<file path="src/rtl/lcd_pkg.sv">
// Shared command constants, FSM states and bus-word type for the LCD frame writer.
// Optional build macro used by lcd_frame_writer: LCD_FRAME_TE_SYNC_EN.
package lcd_pkg;

  localparam logic [7:0] CMD_CASET = 8'h2A;
  localparam logic [7:0] CMD_PASET = 8'h2B;
  localparam logic [7:0] CMD_RAMWR = 8'h2C;
  localparam int WINDOW_WORDS = 11;

  typedef enum logic [2:0] {
    ST_IDLE,
    ST_READY,
    ST_WAIT_TE,
    ST_WINDOW,
    ST_PIXEL,
    ST_DONE
  } lcd_state_e;

  typedef struct packed {
    logic        rs;
    logic [15:0] data;
  } lcd_word_t;

  // Word idx of the full-screen window preamble: CASET x4 args, PASET x4 args, RAMWR.
  function automatic lcd_word_t window_word(input logic [3:0] idx, input int h_res,
                                            input int v_res);
    logic [15:0] last_col;
    logic [15:0] last_row;
    lcd_word_t   w;
    last_col = 16'(h_res - 1);
    last_row = 16'(v_res - 1);
    w.rs   = 1'b1;
    w.data = 16'h0000;
    case (idx)
      4'd0:    begin w.rs = 1'b0; w.data = {8'h00, CMD_CASET}; end
      4'd3:    w.data = {8'h00, last_col[15:8]};
      4'd4:    w.data = {8'h00, last_col[7:0]};
      4'd5:    begin w.rs = 1'b0; w.data = {8'h00, CMD_PASET}; end
      4'd8:    w.data = {8'h00, last_row[15:8]};
      4'd9:    w.data = {8'h00, last_row[7:0]};
      4'd10:   begin w.rs = 1'b0; w.data = {8'h00, CMD_RAMWR}; end
      default: w.data = 16'h0000;
    endcase
    return w;
  endfunction

endpackage

</file>
<file path="src/rtl/lcd_bus_writer.sv">
// Drives one 8080-style bus word at a time: holds LCD_DATA/LCD_RS and shapes the
// LCD_WR low/high phases from WR_LOW_CYC/WR_HIGH_CYC.
module lcd_bus_writer
  import lcd_pkg::*;
#(
  parameter int WR_LOW_CYC  = 1,
  parameter int WR_HIGH_CYC = 1
) (
  input  logic        clk,
  input  logic        rstn,
  input  logic        word_valid,
  input  lcd_word_t   word,
  output logic        word_ready,
  output logic        idle,
  output logic        lcd_wr,
  output logic        lcd_rs,
  output logic [15:0] lcd_data
);

  localparam int MAX_CYC = (WR_LOW_CYC > WR_HIGH_CYC) ? WR_LOW_CYC : WR_HIGH_CYC;
  localparam int CNT_W   = $clog2(MAX_CYC + 1);

  logic             active_q, active_d;
  logic             low_q, low_d;
  logic [CNT_W-1:0] cnt_q, cnt_d;
  logic             wr_q, wr_d;
  logic             rs_q, rs_d;
  logic [15:0]      data_q, data_d;
  logic             last_high;

  // A new word may be taken while idle or in the final high cycle of the current one.
  assign last_high  = active_q && !low_q && (cnt_q == CNT_W'(WR_HIGH_CYC - 1));
  assign word_ready = !active_q || last_high;
  assign idle       = !active_q;
  assign lcd_wr     = wr_q;
  assign lcd_rs     = rs_q;
  assign lcd_data   = data_q;

  always_comb begin
    active_d = active_q;
    low_d    = low_q;
    cnt_d    = cnt_q;
    wr_d     = wr_q;
    rs_d     = rs_q;
    data_d   = data_q;
    if (active_q) begin
      if (low_q) begin
        if (cnt_q == CNT_W'(WR_LOW_CYC - 1)) begin
          low_d = 1'b0;
          cnt_d = '0;
          wr_d  = 1'b1;
        end else begin
          cnt_d = cnt_q + CNT_W'(1);
        end
      end else if (last_high) begin
        active_d = 1'b0;
      end else begin
        cnt_d = cnt_q + CNT_W'(1);
      end
    end
    if (word_valid && word_ready) begin
      active_d = 1'b1;
      low_d    = 1'b1;
      cnt_d    = '0;
      wr_d     = 1'b0;
      rs_d     = word.rs;
      data_d   = word.data;
    end
  end

  always_ff @(posedge clk or negedge rstn) begin
    if (!rstn) begin
      active_q <= 1'b0;
      low_q    <= 1'b0;
      cnt_q    <= '0;
      wr_q     <= 1'b1;
      rs_q     <= 1'b1;
      data_q   <= 16'h0000;
    end else begin
      active_q <= active_d;
      low_q    <= low_d;
      cnt_q    <= cnt_d;
      wr_q     <= wr_d;
      rs_q     <= rs_d;
      data_q   <= data_d;
    end
  end

endmodule

</file>
<file path="src/rtl/lcd_frame_writer.sv">
// Per-frame LCD writer: window preamble, RAMWR, then H_RES*V_RES renderer pixels.
// Build macro LCD_FRAME_TE_SYNC_EN adds lcd_te and holds each frame until a TE rising edge.
module lcd_frame_writer
  import lcd_pkg::*;
#(
  parameter int H_RES       = 240,
  parameter int V_RES       = 320,
  parameter int WR_LOW_CYC  = 1,
  parameter int WR_HIGH_CYC = 1
) (
  input  logic        clk,
  input  logic        rstn,
  input  logic        init_done,
  input  logic        frame_start,
  input  logic [15:0] pix_data,
  input  logic        pix_valid,
  output logic        pix_ready,
  output logic        frame_busy,
  output logic        frame_done,
  output logic        LCD_CS,
  output logic        LCD_RS,
  output logic        LCD_WR,
  output logic [15:0] LCD_DATA
`ifdef LCD_FRAME_TE_SYNC_EN
  ,
  input  logic        lcd_te
`endif
);

  localparam int TOTAL_PIX = H_RES * V_RES;
  localparam int PIX_W     = (TOTAL_PIX > 1) ? $clog2(TOTAL_PIX) : 1;

  lcd_state_e       state_q, state_d;
  logic [3:0]       idx_q, idx_d;
  logic [PIX_W-1:0] pix_cnt_q, pix_cnt_d;
  logic             last_acc_q, last_acc_d;
  logic             cs_q, cs_d;
  logic             busy_q, busy_d;
  logic             done_q, done_d;
  logic             word_valid, word_ready, wr_idle;
  lcd_word_t        word;

`ifdef LCD_FRAME_TE_SYNC_EN
  logic te_meta_q, te_sync_q, te_prev_q, te_rise;
  assign te_rise = te_sync_q && !te_prev_q;

  always_ff @(posedge clk or negedge rstn) begin
    if (!rstn) begin
      te_meta_q <= 1'b0;
      te_sync_q <= 1'b0;
      te_prev_q <= 1'b0;
    end else begin
      te_meta_q <= lcd_te;
      te_sync_q <= te_meta_q;
      te_prev_q <= te_sync_q;
    end
  end
`endif

  assign LCD_CS     = cs_q;
  assign frame_busy = busy_q;
  assign frame_done = done_q;

  // Handshakes (pix_valid/pix_ready and word_valid/word_ready): a transfer happens in a
  // cycle where both are high; valid never depends on ready, and ready may drop anytime.
  always_comb begin
    state_d    = state_q;
    idx_d      = idx_q;
    pix_cnt_d  = pix_cnt_q;
    last_acc_d = last_acc_q;
    cs_d       = cs_q;
    busy_d     = busy_q;
    done_d     = 1'b0;
    word_valid = 1'b0;
    word       = '{rs: 1'b1, data: 16'h0000};
    pix_ready  = 1'b0;
    case (state_q)
      ST_IDLE: if (init_done) state_d = ST_READY;
      ST_READY: begin
        if (frame_start) begin
          busy_d = 1'b1;
`ifdef LCD_FRAME_TE_SYNC_EN
          state_d = ST_WAIT_TE;
`else
          state_d = ST_WINDOW;
          cs_d    = 1'b0;
`endif
        end
      end
      ST_WAIT_TE: begin
`ifdef LCD_FRAME_TE_SYNC_EN
        if (te_rise) begin
          state_d = ST_WINDOW;
          cs_d    = 1'b0;
        end
`else
        state_d = ST_WINDOW;
        cs_d    = 1'b0;
`endif
      end
      ST_WINDOW: begin
        word_valid = 1'b1;
        word       = window_word(idx_q, H_RES, V_RES);
        if (word_ready) begin
          if (idx_q == 4'(WINDOW_WORDS - 1)) begin
            idx_d   = '0;
            state_d = ST_PIXEL;
          end else begin
            idx_d = idx_q + 4'd1;
          end
        end
      end
      ST_PIXEL: begin
        if (!last_acc_q) begin
          pix_ready  = word_ready;
          word_valid = pix_valid;
          word       = '{rs: 1'b1, data: pix_data};
          if (pix_valid && word_ready) begin
            if (pix_cnt_q == PIX_W'(TOTAL_PIX - 1)) begin
              pix_cnt_d  = '0;
              last_acc_d = 1'b1;
            end else begin
              pix_cnt_d = pix_cnt_q + PIX_W'(1);
            end
          end
        end else if (wr_idle) begin
          // Last pixel has finished its high phase; release the panel.
          state_d = ST_DONE;
          done_d  = 1'b1;
          cs_d    = 1'b1;
          busy_d  = 1'b0;
        end
      end
      ST_DONE: begin
        last_acc_d = 1'b0;
        state_d    = ST_READY;
      end
      default: state_d = ST_IDLE;
    endcase
  end

  always_ff @(posedge clk or negedge rstn) begin
    if (!rstn) begin
      state_q    <= ST_IDLE;
      idx_q      <= '0;
      pix_cnt_q  <= '0;
      last_acc_q <= 1'b0;
      cs_q       <= 1'b1;
      busy_q     <= 1'b0;
      done_q     <= 1'b0;
    end else begin
      state_q    <= state_d;
      idx_q      <= idx_d;
      pix_cnt_q  <= pix_cnt_d;
      last_acc_q <= last_acc_d;
      cs_q       <= cs_d;
      busy_q     <= busy_d;
      done_q     <= done_d;
    end
  end

  lcd_bus_writer #(
    .WR_LOW_CYC (WR_LOW_CYC),
    .WR_HIGH_CYC(WR_HIGH_CYC)
  ) u_bus (
    .clk       (clk),
    .rstn      (rstn),
    .word_valid(word_valid),
    .word      (word),
    .word_ready(word_ready),
    .idle      (wr_idle),
    .lcd_wr    (LCD_WR),
    .lcd_rs    (LCD_RS),
    .lcd_data  (LCD_DATA)
  );

endmodule
</file>
<file path="config.mk">
export PLATFORM = ihp-sg13g2
export DESIGN_NAME = lcd_frame_writer
export DESIGN_NICKNAME = d
export VERILOG_FILES = /design/src/rtl/lcd_pkg.sv /design/src/rtl/lcd_bus_writer.sv /design/src/rtl/lcd_frame_writer.sv
export SDC_FILE = /design/constraint.sdc
export NUM_CORES = 1
export LEC_CHECK = 0
export BUFFER_PORTS_ARGS = -buffer_cell sg13g2_buf_4
export CELL_PAD_IN_SITES_DETAIL_PLACEMENT = 0
export CELL_PAD_IN_SITES_GLOBAL_PLACEMENT = 1
export CORE_MARGIN = 25
export CORE_UTILIZATION = 48
export CTS_CLUSTER_DIAMETER = 200
export DETAILED_ROUTE_END_ITERATION = 7
export GPL_ROUTABILITY_DRIVEN = 0
export PLACE_DENSITY_LB_ADDON = 0.1
export SYNTH_ARGS = -nofsm -noshare
export SYNTH_HDL_FRONTEND = slang
export SYNTH_SLANG_ARGS = --single-unit
</file>
<file path="constraint.sdc">
create_clock -name clk -period 3.6 [get_ports clk]
set_input_delay 0 -clock clk [delete_from_list [all_inputs] [get_ports clk]]
set_output_delay 0 -clock clk [all_outputs]
set_load 0.05 [all_outputs]
</file>
### Yosys cells after proc, flatten, opt, wreduce, memory -nomap -nowiden

Cells that the tools add are included.

* bitwise gates (word level): 2
* reduce and logical (&&, ||, !) cells: 22
* add/subtract/negate cells: 3
* eq/ne operators: 19
* multiplexer cells: 49

Operators by type and width (count)
* case mux 8 bit (6 select lines): 1
* case mux 17 bit (2 select lines): 1
* two-way mux 1 bit: 33
* two-way mux 3 bit: 6
* case mux 3 bit (6 select lines): 1
* adder 17 x 1 -> 17 bit (second input constant): 1
* equality test 17 bit (second input constant): 1
* two-way mux 17 bit: 1
* two-way mux 16 bit: 1
* equality test 4 bit (second input constant): 3
* inequality test 2 bit (second input constant): 6
* equality test 4 x 3 -> 1 bit (second input constant): 2
* AND reduction 4 bit: 2
* nonzero test 2 bit: 4
* equality test 3 x 2 -> 1 bit (second input constant): 2
* equality test 3 bit (second input constant): 2
* case mux 1 bit (2 select lines): 3
* AND reduction 3 bit: 2
* AND reduction 6 bit: 1
* adder 4 x 1 -> 4 bit (second input constant): 1
* logical AND 1 bit: 4
* logical NOT 4 bit: 1
* two-way mux 4 bit: 1
* AND reduction 2 bit: 2
* 11 further kinds: 13

* logic and storage cells: 108
* register bits after elaboration: 49
* bits of input ports: 21
* output and inout port bits: 22

### Depth between registers and ports, before layout

Gate-level depths: netlist of the first run.

* depth in word-level cells: 8
* gate-level depth with buffers: 7
* mapped depth without buffers: 5

### Modules after synthesis

Synthesis of the first run repeated with hierarchy kept, for this count alone.

* cell total of the unflattened synthesis: 228
* area, all modules: 4387.0 um^2

By module, submodules not included
* lcd_frame_writer: area each 2899.2 um^2, sequential area each 1371.7 um^2, cells an instance 174, times used 1
* lcd_bus_writer: area each 1487.8 um^2, sequential area each 1028.8 um^2, cells an instance 54, times used 1

### Worst setup path after synthesis of the first run

OpenSTA, ideal clock, no wires.

* path kind: register -> register
* from: register state_q[2]
* to: register pix_cnt_q[16]
* data required time: 3.477 ns
* path slack: 2.415 ns
* library setup time: 0.123 ns
* cell stages (with the launch flop): 6
* period minus slack after synthesis: 1.185 ns
* data arrival time: 1.062 ns
* buffers on the path: 0
* path through: dfrbpq_1 -> nor2b_2 -> nand3_1 -> or4_1 -> or3_1 -> a21oi_1

* word-level cells in the longest chain between the ends: 2

Ends and longest elaborated chain
* start: declaration: line lcd_frame_writer.sv:33 `lcd_state_e state_q, state_d;`
* start signal: assignment: line lcd_frame_writer.sv:152 `state_q <= state_d;`
* equality test 3 bit: line lcd_frame_writer.sv:77 `case (state_q)`
* AND reduction 3 bit (no source line)
* end signal: assignment: line lcd_frame_writer.sv:154 `pix_cnt_q <= pix_cnt_d;`
* end: declaration: line lcd_frame_writer.sv:35 `logic [PIX_W-1:0] pix_cnt_q, pix_cnt_d;`

No other way between the ends.
A chain may end at the register's enable or synchronous reset.

### Worst setup path in the final report of the first run

* from: register state_q[2]
* to: register u_bus.data_q[14] (netlist: u_bus.lcd_data[14])

* word-level cells in the longest chain between the ends: 3
* elaborated cells on any way between the ends: 5
* classes of those cells: 2 x eq/ne; 2 x mux; 1 x reduce/logical

Ends and longest elaborated chain
* equality test 3 bit or equality test 3 x 2 -> 1 bit (tied branches): line lcd_frame_writer.sv:77
* case mux 1 bit (2 select lines): line lcd_frame_writer.sv:77
* logical AND 1 bit: line lcd_bus_writer.sv:61 `if (word_valid && word_ready) begin`
* end signal: assignment: line lcd_bus_writer.sv:85 `data_q <= data_d;`
* end: declaration: line lcd_bus_writer.sv:28 `logic [15:0] data_q, data_d;`

Several ways; a longest one is shown, not always the timed one.

==> results of run 1 <==
tightest hold or removal path, delay by kind of cell:
kind | cells | cell delay, ps
buffers and inverters | 1 | 60
AND/OR/NAND/NOR | 1 | 90
AO/OA/AOI/OAI | 2 | 110
metal layers:
layer,global-route usage,part of all wire
Metal2,0.132,0.55
Metal3,0.0796,0.44
Metal4,0,0.011
Metal5,0,0
sequential cells by signal (all words and copies together) (netlist names):
signal	count
u_bus.low_q	1
u_bus.lcd_data	16
LCD_CS	1
u_bus.lcd_wr	1
idx_q	4
u_bus.lcd_rs	1
u_bus.cnt_q	1
frame_busy	1
pix_cnt_q	17
u_bus.active_q	1
frame_done	1
state_q	3
last_acc_q	1
cell usage in the layout (no fill, tap or decap):
| cell type | count |
|---|---|
| buf_4 | 51 |
| dfrbpq_1 | 49 |
| nor2_1 | 27 |
| inv_1 | 24 |
| o21ai_1 | 22 |
| a21oi_1 | 20 |
| nand2_1 | 18 |
| dlygate4sd3_1 | 18 |
| buf_1 | 18 |
| nand3_1 | 17 |
| xnor2_1 | 10 |
| xor2_1 | 8 |
| nand2b_1 | 7 |
| nand4_1 | 7 |
| nor2b_1 | 6 |
| nor4_1 | 5 |
| a22oi_1 | 5 |
| and2_1 | 4 |
| mux2_1 | 3 |
| or3_1 | 3 |
| a21o_1 | 3 |
| and3_1 | 2 |
| nor3_1 | 2 |
| nor2b_2 | 1 |
| nand3b_1 | 1 |
| a21oi_2 | 1 |
| or2_1 | 1 |
| and4_1 | 1 |
| or4_1 | 1 |
worst paths after layout:
path / depth (start not counted) / endpoint / slack [ps]
worst max-delay path: 7 / u_bus.lcd_data[14]$_DFFE_PN0P_ / 2050
worst min-delay path: 4 / u_bus.lcd_data[3]$_DFFE_PN0P_ / 60
worst max register to register: 7 / u_bus.lcd_data[14]$_DFFE_PN0P_ / 2050
worst min register to register: 1 / pix_cnt_q[3]$_DFFE_PN0P_ / 280
max in group asynchronous: 5 / u_bus.lcd_data[6]$_DFFE_PN0P_ / 2560
min in group asynchronous: 2 / pix_cnt_q[4]$_DFFE_PN0P_ / 330
area by class of cell:
class / instances / area, µm² / share of cell area
flip-flops and latches: 49 / 2400 / 0.444
multi-input cells: 175 / 1710 / 0.317
repair buffers: 78 / 1030 / 0.191
clock buffers: 9 / 131 / 0.0241
inverters: 17 / 92.5 / 0.0171
clock inverters: 7 / 38.1 / 0.00704
cell families (layout without fill, tap and decap cells):
family | count (synthesis) | in the layout | synth area share
compound gates | 51 | 51 | 0.113
buf+inv | 28 | 111 | 0.0442
xor+xnor | 18 | 18 | 0.0607
simple gates | 103 | 103 | 0.212
flops | 49 | 49 | 0.558
mux | 3 | 3 | 0.0126
report_power, final:
group | internal, mW | switching [mW]
clock network | 0.0981 | 0.123
registers | 0.813 | 0.0308
logic | 0.0927 | 0.124
total | 1.00 | 0.278
timing repair:
action	CTS	global route
hold endpoints to repair	21	0
hold buffers	18	0
resized for setup	0	0
==> results.md, run 1 <==
- Max Root-Sink Buffers: 2
- I/O pin total: 43
- Metal3 Wirelength: 3380 µm
- Ys flop type: dfrbpq_1
- Buf/Inv on CP: 2
- Grt total ovfl: 0
- Filler instances: 430
- Placed inst area: 4950 µm²
- Chip width: 145 µm
- Post-Synthesis Cells: 252
- Die area: 20,900 µm²
- Post-DRT Antenna Nets: 0
- Worst path top cell family by delay: simple AND/OR/NAND/NOR gates
- Wirelength per Cell: 23.0 µm
- Final #Nets: 351
- Vias: 1,937
- Height of the die: 145 µm
- Final Cell Area: 5410 µm²
- Area contributors post-synth: dfrbpq_1 (56%), o21ai_1 (4.6%), nor2_1 (4.6%), a21oi_1 (4.2%), nand3_1 (3.6%)
- Final hold vios: 0
- Cells after DPL: 301
- Most frequent cell after synthesis: dfrbpq_1
- Metal4 wire len: 86 µm
- Post-route setup slack: 2050 ps
- CP Launch Point: state_q[2]$_DFFE_PN0P_
- WL Metal2: 4250 µm
- Tcrit/Tclk final: 0.430
- Starting DRT DRC Count: 105
- Worst-path clk slew: 50 ps
- Flops & latches, synth: 49
- Final Non-Filler Cells: 335
- Post-CTS setup buffer count: 0
- Mean Syn Cell Area: 17.1 µm²
- Starting Density: 0.504
- Max-fanout violation count: 0
- N_diodes: 0
- CTS tree: done
- Final Max Slew Viols: 0
- RSZ-0062 raised after global routing: false
- Vias in the first global route: 2,027
- Worst-path cell chain: nor2b_2 -> nand3_1 -> a21oi_2 -> buf_1 -> buf_1 -> nand3_1 -> o21ai_1
- Largest net degree at the start of global routing: 9
- DP Wirelength: 5880 µm
- First-pass GRT wire length: 12,400 µm
- Slew of the pin with the lowest slew margin: 365 ps
- Clock latency on the worst-skew pair: 230 ps
- Max Clk Rate: 647 MHz
- Fin crit period: 1550 ps
- Hold Crit Class: in -> reg
- Synth cell types: 29
- CP max stage delay: 260 ps
- Tapcells: 0
- Hold Slack: 63.9 ps
- Post-Route Utilization: 0.634
- CTS sink count: 49
- Synth top cells by count: dfrbpq_1 (49), nor2_1 (27), o21ai_1 (22)
- Core area: 8530 µm²
- Detailed Routing Iterations Pass 1: 4
- Worst Path Max Fanout: 8
- Routed wire length: 7720 µm
- Sequential share of the synthesized area: 0.558
- Critical Path AT: 1640 ps
- CP max stage cell: dfrbpq_1
- Critical path endpoint category: flip-flop
- Crit Path Class: reg -> reg
- DR vias/cell: 5.78
- Setup TNS: 0 ps
- Peak supply drop: 1.53 mV
- Area growth syn-to-layout: 25.7%
- Total power: 1.28 mW
- GRT Util Overall: 0.0513
- Top-area cell type share of the netlist area: 0.558
- Rel. slew slack: 0.854
- Cell taking the most area after synthesis: dfrbpq_1
- Reg2Reg Launch Point: state_q[2]$_DFFE_PN0P_
- Initial antenna violation count: 0
- Startpoint types: flip-flop
- H-tree depth: 3
- Clk Tree Root Cell: buf_4
- Syn Nets: 273
- Lkg Pwr: 230 nW
- Layout cell share with drive strength beyond 1: 0.158
- Port buffer count: 42
- Max-cap violations: 0
- TritonCTS Buffers: 9
- Synth Cell Area: 4310 µm²
- Data required, critical path: 3690 ps
- Post-route DRC: 0
- Skew final: 3.94 ps
- Finish-stage setup viols: 0
- Pwr/cell area: 237 nW/µm²
- Row count: 24
- Synth warn: 1
- Status: completed
- Worst Min Path Start: pix_data[3]
- Worst slack, placed: 2080 ps
Note: power is estimated with default switching activity, not from simulation.
==> run 2, diff against run 1 <==
- CORE_UTILIZATION: 48 -> 40
- clock period: 3.6 -> 1.4 ns (I/O delays scaled with it)
==> results.md, run 2 (synthesis gave the netlist of run 1 again) <==
- Finish-stage setup viols: 0
- Post-route setup slack: 115 ps
- Area growth syn-to-layout: 28.0%
- Hold Crit Class: in -> reg
- Worst slack, placed: 66.7 ps
- Tcrit/Tclk final: 0.918
- Pwr/cell area: 599 nW/µm²
- Routed wire length: 8130 µm
- Starting Density: 0.409
- Critical Path AT: 1400 ps
- Starting DRT DRC Count: 69
- Peak supply drop: 7.25 mV
- First-pass GRT wire length: 13,100 µm
- Setup TNS: 0 ps
- Worst-path clk slew: 50 ps
- Core area: 10,500 µm²
- Port buffer count: 42
- Max-cap violations: 0
- Final hold vios: 0
- Slew of the pin with the lowest slew margin: 299 ps
- Skew final: 4.70 ps
- Max reg flops: 17
- DP Wirelength: 6210 µm
- Worst-path cell chain: nor2_1 -> nand3_1 -> or4_1 -> or3_1 -> a21oi_1
- N_diodes: 0
- Clock latency on the worst-skew pair: 230 ps
- Total power: 3.30 mW
- Die area: 23,600 µm²
- Max-fanout violation count: 0
- Max Root-Sink Buffers: 2
- Multi-input logic area: 1720 µm²
- Buf/Inv on CP: 0
- Row count: 27
- Post-route DRC: 0
- Placed inst area: 5030 µm²
- Detailed Routing Iterations Pass 1: 4
- Fin crit period: 1290 ps
- Final Cell Area: 5510 µm²
- Initial antenna violation count: 0
- Max Clk Rate: 778 MHz
- Sequential cell area: 2400 µm²
- Tapcells: 0
- Clk Tree Root Cell: buf_4
- CTS sink count: 49
- Critical path endpoint category: flip-flop
- I/O pin total: 43
- Status: completed
- Height of the die: 154 µm
- Worst Path Max Fanout: 8
- Final Max Slew Viols: 0
- CP max stage delay: 320 ps
- DR vias/cell: 5.76
- H-tree depth: 3
- Grt total ovfl: 0
- Worst path top cell family by delay: simple AND/OR/NAND/NOR gates
- RSZ-0062 raised after global routing: true
- Crit Path Class: reg -> reg
- CP max stage cell: or4_1
- TritonCTS Buffers: 9
- Vias in the first global route: 2,124
- Commonest non-fill, non-tap cell in the layout: buf_4
- Filler instances: 615
- Rel. slew slack: 0.881
- Final #Nets: 364
- Most frequent cells in the layout: buf_4 (52), dfrbpq_1 (49), buf_1 (29)
- Vias: 2,003
- Data required, critical path: 1510 ps
- GRT Util Overall: 0.0487
- Layout cell share with drive strength beyond 1: 0.164
- Lkg Pwr: 343 nW
- Wirelength per Cell: 23.4 µm
- Startpoint types: flip-flop
- Chip width: 154 µm
- Largest net degree at the start of global routing: 9
- CTS tree: done
- Post-DRT Antenna Nets: 0
- Top reg by flops: pix_cnt_q
==> run 2: changes by cell type in the layout (fill, tap and decap cells not counted), sizes merged <==
cell	previous run	this run
buf	69	83
dlygate4sd3	18	17
==> run 2: power by group <==
group	switching [mW]	internal, mW	total (mW)
sequential	0.0804	2.09	2.17
combinational	0.320	0.243	0.563
clock	0.315	0.252	0.567
==> run 2: path summary, 6_finish.rpt <==
kind                       depth (start not counted)                             end  slack, ps                      from
setup / recovery                                   5       pix_cnt_q[16]$_DFFE_PN0P_        110    state_q[0]$_DFFE_PN0P_
setup reg to reg                                   5       pix_cnt_q[16]$_DFFE_PN0P_        110    state_q[0]$_DFFE_PN0P_
max in group asynchronous                          4        pix_cnt_q[4]$_DFFE_PN0P_        580                      rstn
hold reg to reg                                    1        pix_cnt_q[2]$_DFFE_PN0P_        290  pix_cnt_q[2]$_DFFE_PN0P_
hold / removal                                     3   u_bus.lcd_data[4]$_DFFE_PN0P_         20               pix_data[4]
min in group asynchronous                          2  u_bus.lcd_data[11]$_DFFE_PN0P_        350                      rstn
==> run 2: repair_timing <==
action,4_1_cts,5_1_grt
hold endpoints to repair,21,0
resized for setup,0,1
setup buffers,0,3
endpoints found under the setup margin,0,15
hold buffers,17,0
==> run 2: stage by stage <==
step,std cells,hold slack [ps],utilization
2_1_floorplan,252,97.0,-
3_3_place_gp,312,163,0.478
3_5_place_dp,312,169,0.478
4_1_cts,345,12.2,0.520
5_1_grt,348,0.120,0.523
6_report,348,21.8,0.523
==> run 2: layout make-up <==
class,count,area share
repair buffers,91,0.205
multi-input cells,175,0.312
clock inverters,7,0.00691
inverters,17,0.0168
clock buffers,9,0.0237
flip-flops and latches,49,0.436
==> run 2: per-layer routing <==
layer   global-route usage  vias to the layer above  wire [µm]
Metal4                   0                        0         88
Metal2               0.122                      900       4380
Metal3              0.0776                       18       3660
Metal5                   0                        -          0
Metal1                   -                     1085          -
==> run 2: worst reg2reg max path, delay by kind of cell (launching register included) <==
kind / cells / stage delay, ps
AO/OA/AOI/OAI: 1 / 70
flip-flops: 1 / 250
AND/OR/NAND/NOR: 4 / 850
==> run 3, diff against run 2 <==
- CORE_UTILIZATION: 40 -> 41
- CTS_BUF_LIST: unset -> sg13g2_buf_4 sg13g2_buf_8
==> results.md, run 3 (synthesis gave the netlist of run 1 again) <==
- Tapcells: 0
- Filler instances: 572
- Finish-stage setup viols: 0
- Fin crit period: 1230 ps
- RSZ-0062 raised after global routing: false
- Reg2Reg Launch Point: pix_cnt_q[0]$_DFFE_PN0P_
- Worst-path clk slew: 50 ps
- Core area: 10,000 µm²
- Detailed Routing Iterations Pass 1: 4
- Port buffer count: 42
- Data required, critical path: 1510 ps
- N_diodes: 0
- Largest net degree at the start of global routing: 9
- Status: completed
- Pwr/cell area: 603 nW/µm²
- Tcrit/Tclk final: 0.878
- Vias: 1,978
- CTS sink count: 49
- Total power: 3.31 mW
- Clk Tree Root Cell: buf_4
- Worst R2R End: pix_cnt_q[11]$_DFFE_PN0P_
- Final #Nets: 361
- Final Max Slew Viols: 0
- Wirelength per Cell: 23.8 µm
- Rel. slew slack: 0.877
- Post-route setup slack: 171 ps
- Row count: 26
- Commonest non-fill, non-tap cell in the layout: buf_4
- Lkg Pwr: 313 nW
- Reg2Reg Setup Slack: 170 ps
- Max reg flops: 17
- Starting Density: 0.431
- Critical path endpoint category: flip-flop
- Max-fanout violation count: 0
- Post-route DRC: 0
- CTS resizes: 0
- H-tree depth: 3
- Worst Hold End: u_bus.lcd_data[3]$_DFFE_PN0P_
- Post-DRT Antenna Nets: 0
- Final Cell Area: 5480 µm²
- WHS Path Cells: 4
- Layout cell share with drive strength beyond 1: 0.157
- Reg2Reg Depth: 5
- I/O pin total: 43
- Placed inst area: 5020 µm²
- Hold Crit Class: in -> reg
- DR vias/cell: 5.73
- Max-cap violations: 0
- Startpoint types: flip-flop
- Top reg by flops: pix_cnt_q
- Critical Path AT: 1340 ps
- Vias in the first global route: 2,157
- Post-Route Utilization: 0.548
- Clock latency on the worst-skew pair: 230 ps
- Skew final: 3.63 ps
- Max Root-Sink Buffers: 2
- CTS tree: done
- Crit Path Class: reg -> reg
- Routed wire length: 8210 µm
- Initial antenna violation count: 0
- Peak supply drop: 6.29 mV
- Worst Min Path Start: pix_data[3]
- Hold Slack: 61.7 ps
- Most frequent cells in the layout: buf_4 (51), dfrbpq_1 (49), nor2_1 (27), buf_1 (27), inv_1 (24)
- Final hold vios: 0
- Grt total ovfl: 0
- Height of the die: 152 µm
- Cells after DPL: 310
- Die area: 23,200 µm²
- Final Non-Filler Cells: 345
- DP Wirelength: 6330 µm
- Chip width: 152 µm
- Worst slack, placed: 150 ps
- Area growth syn-to-layout: 27.4%
- GRT Util Overall: 0.0500
- First-pass GRT wire length: 13,300 µm
- Slew of the pin with the lowest slew margin: 308 ps
- Starting DRT DRC Count: 134
- TritonCTS Buffers: 9
- Worst Path Max Fanout: 6
- Max Clk Rate: 814 MHz
- Setup TNS: 0 ps
run 3: final cells by class:
type	instances	area (µm²)	share of cell area
Multi-Input combinational cell	175	1710	0.313
Inverter	17	92.5	0.0169
Sequential cell	49	2400	0.438
Timing Repair Buffer	88	1110	0.202
Clock buffer	9	131	0.0238
Clock inverter	7	38.1	0.00695
run 3: how the worst max path moves through the flow:
stage                                  start                        endpoint  depth (start not counted)
floorplan             state_q[2]$_DFFE_PN0P_       pix_cnt_q[16]$_DFFE_PN0P_                          5
global placement      state_q[2]$_DFFE_PN0P_  u_bus.lcd_data[11]$_DFFE_PN0P_                          6
detailed placement    state_q[2]$_DFFE_PN0P_   u_bus.lcd_data[9]$_DFFE_PN0P_                          6
CTS                   state_q[2]$_DFFE_PN0P_  u_bus.lcd_data[10]$_DFFE_PN0P_                          6
global route        pix_cnt_q[0]$_DFFE_PN0P_       pix_cnt_q[11]$_DFFE_PN0P_                          5
finish              pix_cnt_q[0]$_DFFE_PN0P_       pix_cnt_q[11]$_DFFE_PN0P_                          5
run 3: critical path, stage by stage (launching register included):
cell	delay [ps]
dfrbpq_1	220
and3_1	150
nand3_1	210
nor4_1	300
nand3_1	140
a21oi_1	90
run 3: metal layers:
layer / GRT usage / vias to the layer above / routed length [µm]
Metal1: - / 1083 / -
Metal2: 0.125 / 887 / 4490
Metal3: 0.0797 / 8 / 3700
Metal4: 0 / 0 / 23
Metal5: 0 / - / 0
run 3: where the power goes:
part	total (mW)	internal (mW)	switching, mW
Clock	0.571	0.252	0.319
Sequential	2.17	2.09	0.0796
Combinational	0.569	0.245	0.324
run 3: timing repair:
item / in CTS / in global routing
setup buffers: 0 / 1
endpoints found under the hold margin: 21 / 0
endpoints found under the setup margin: 0 / 1
hold buffers: 18 / 0
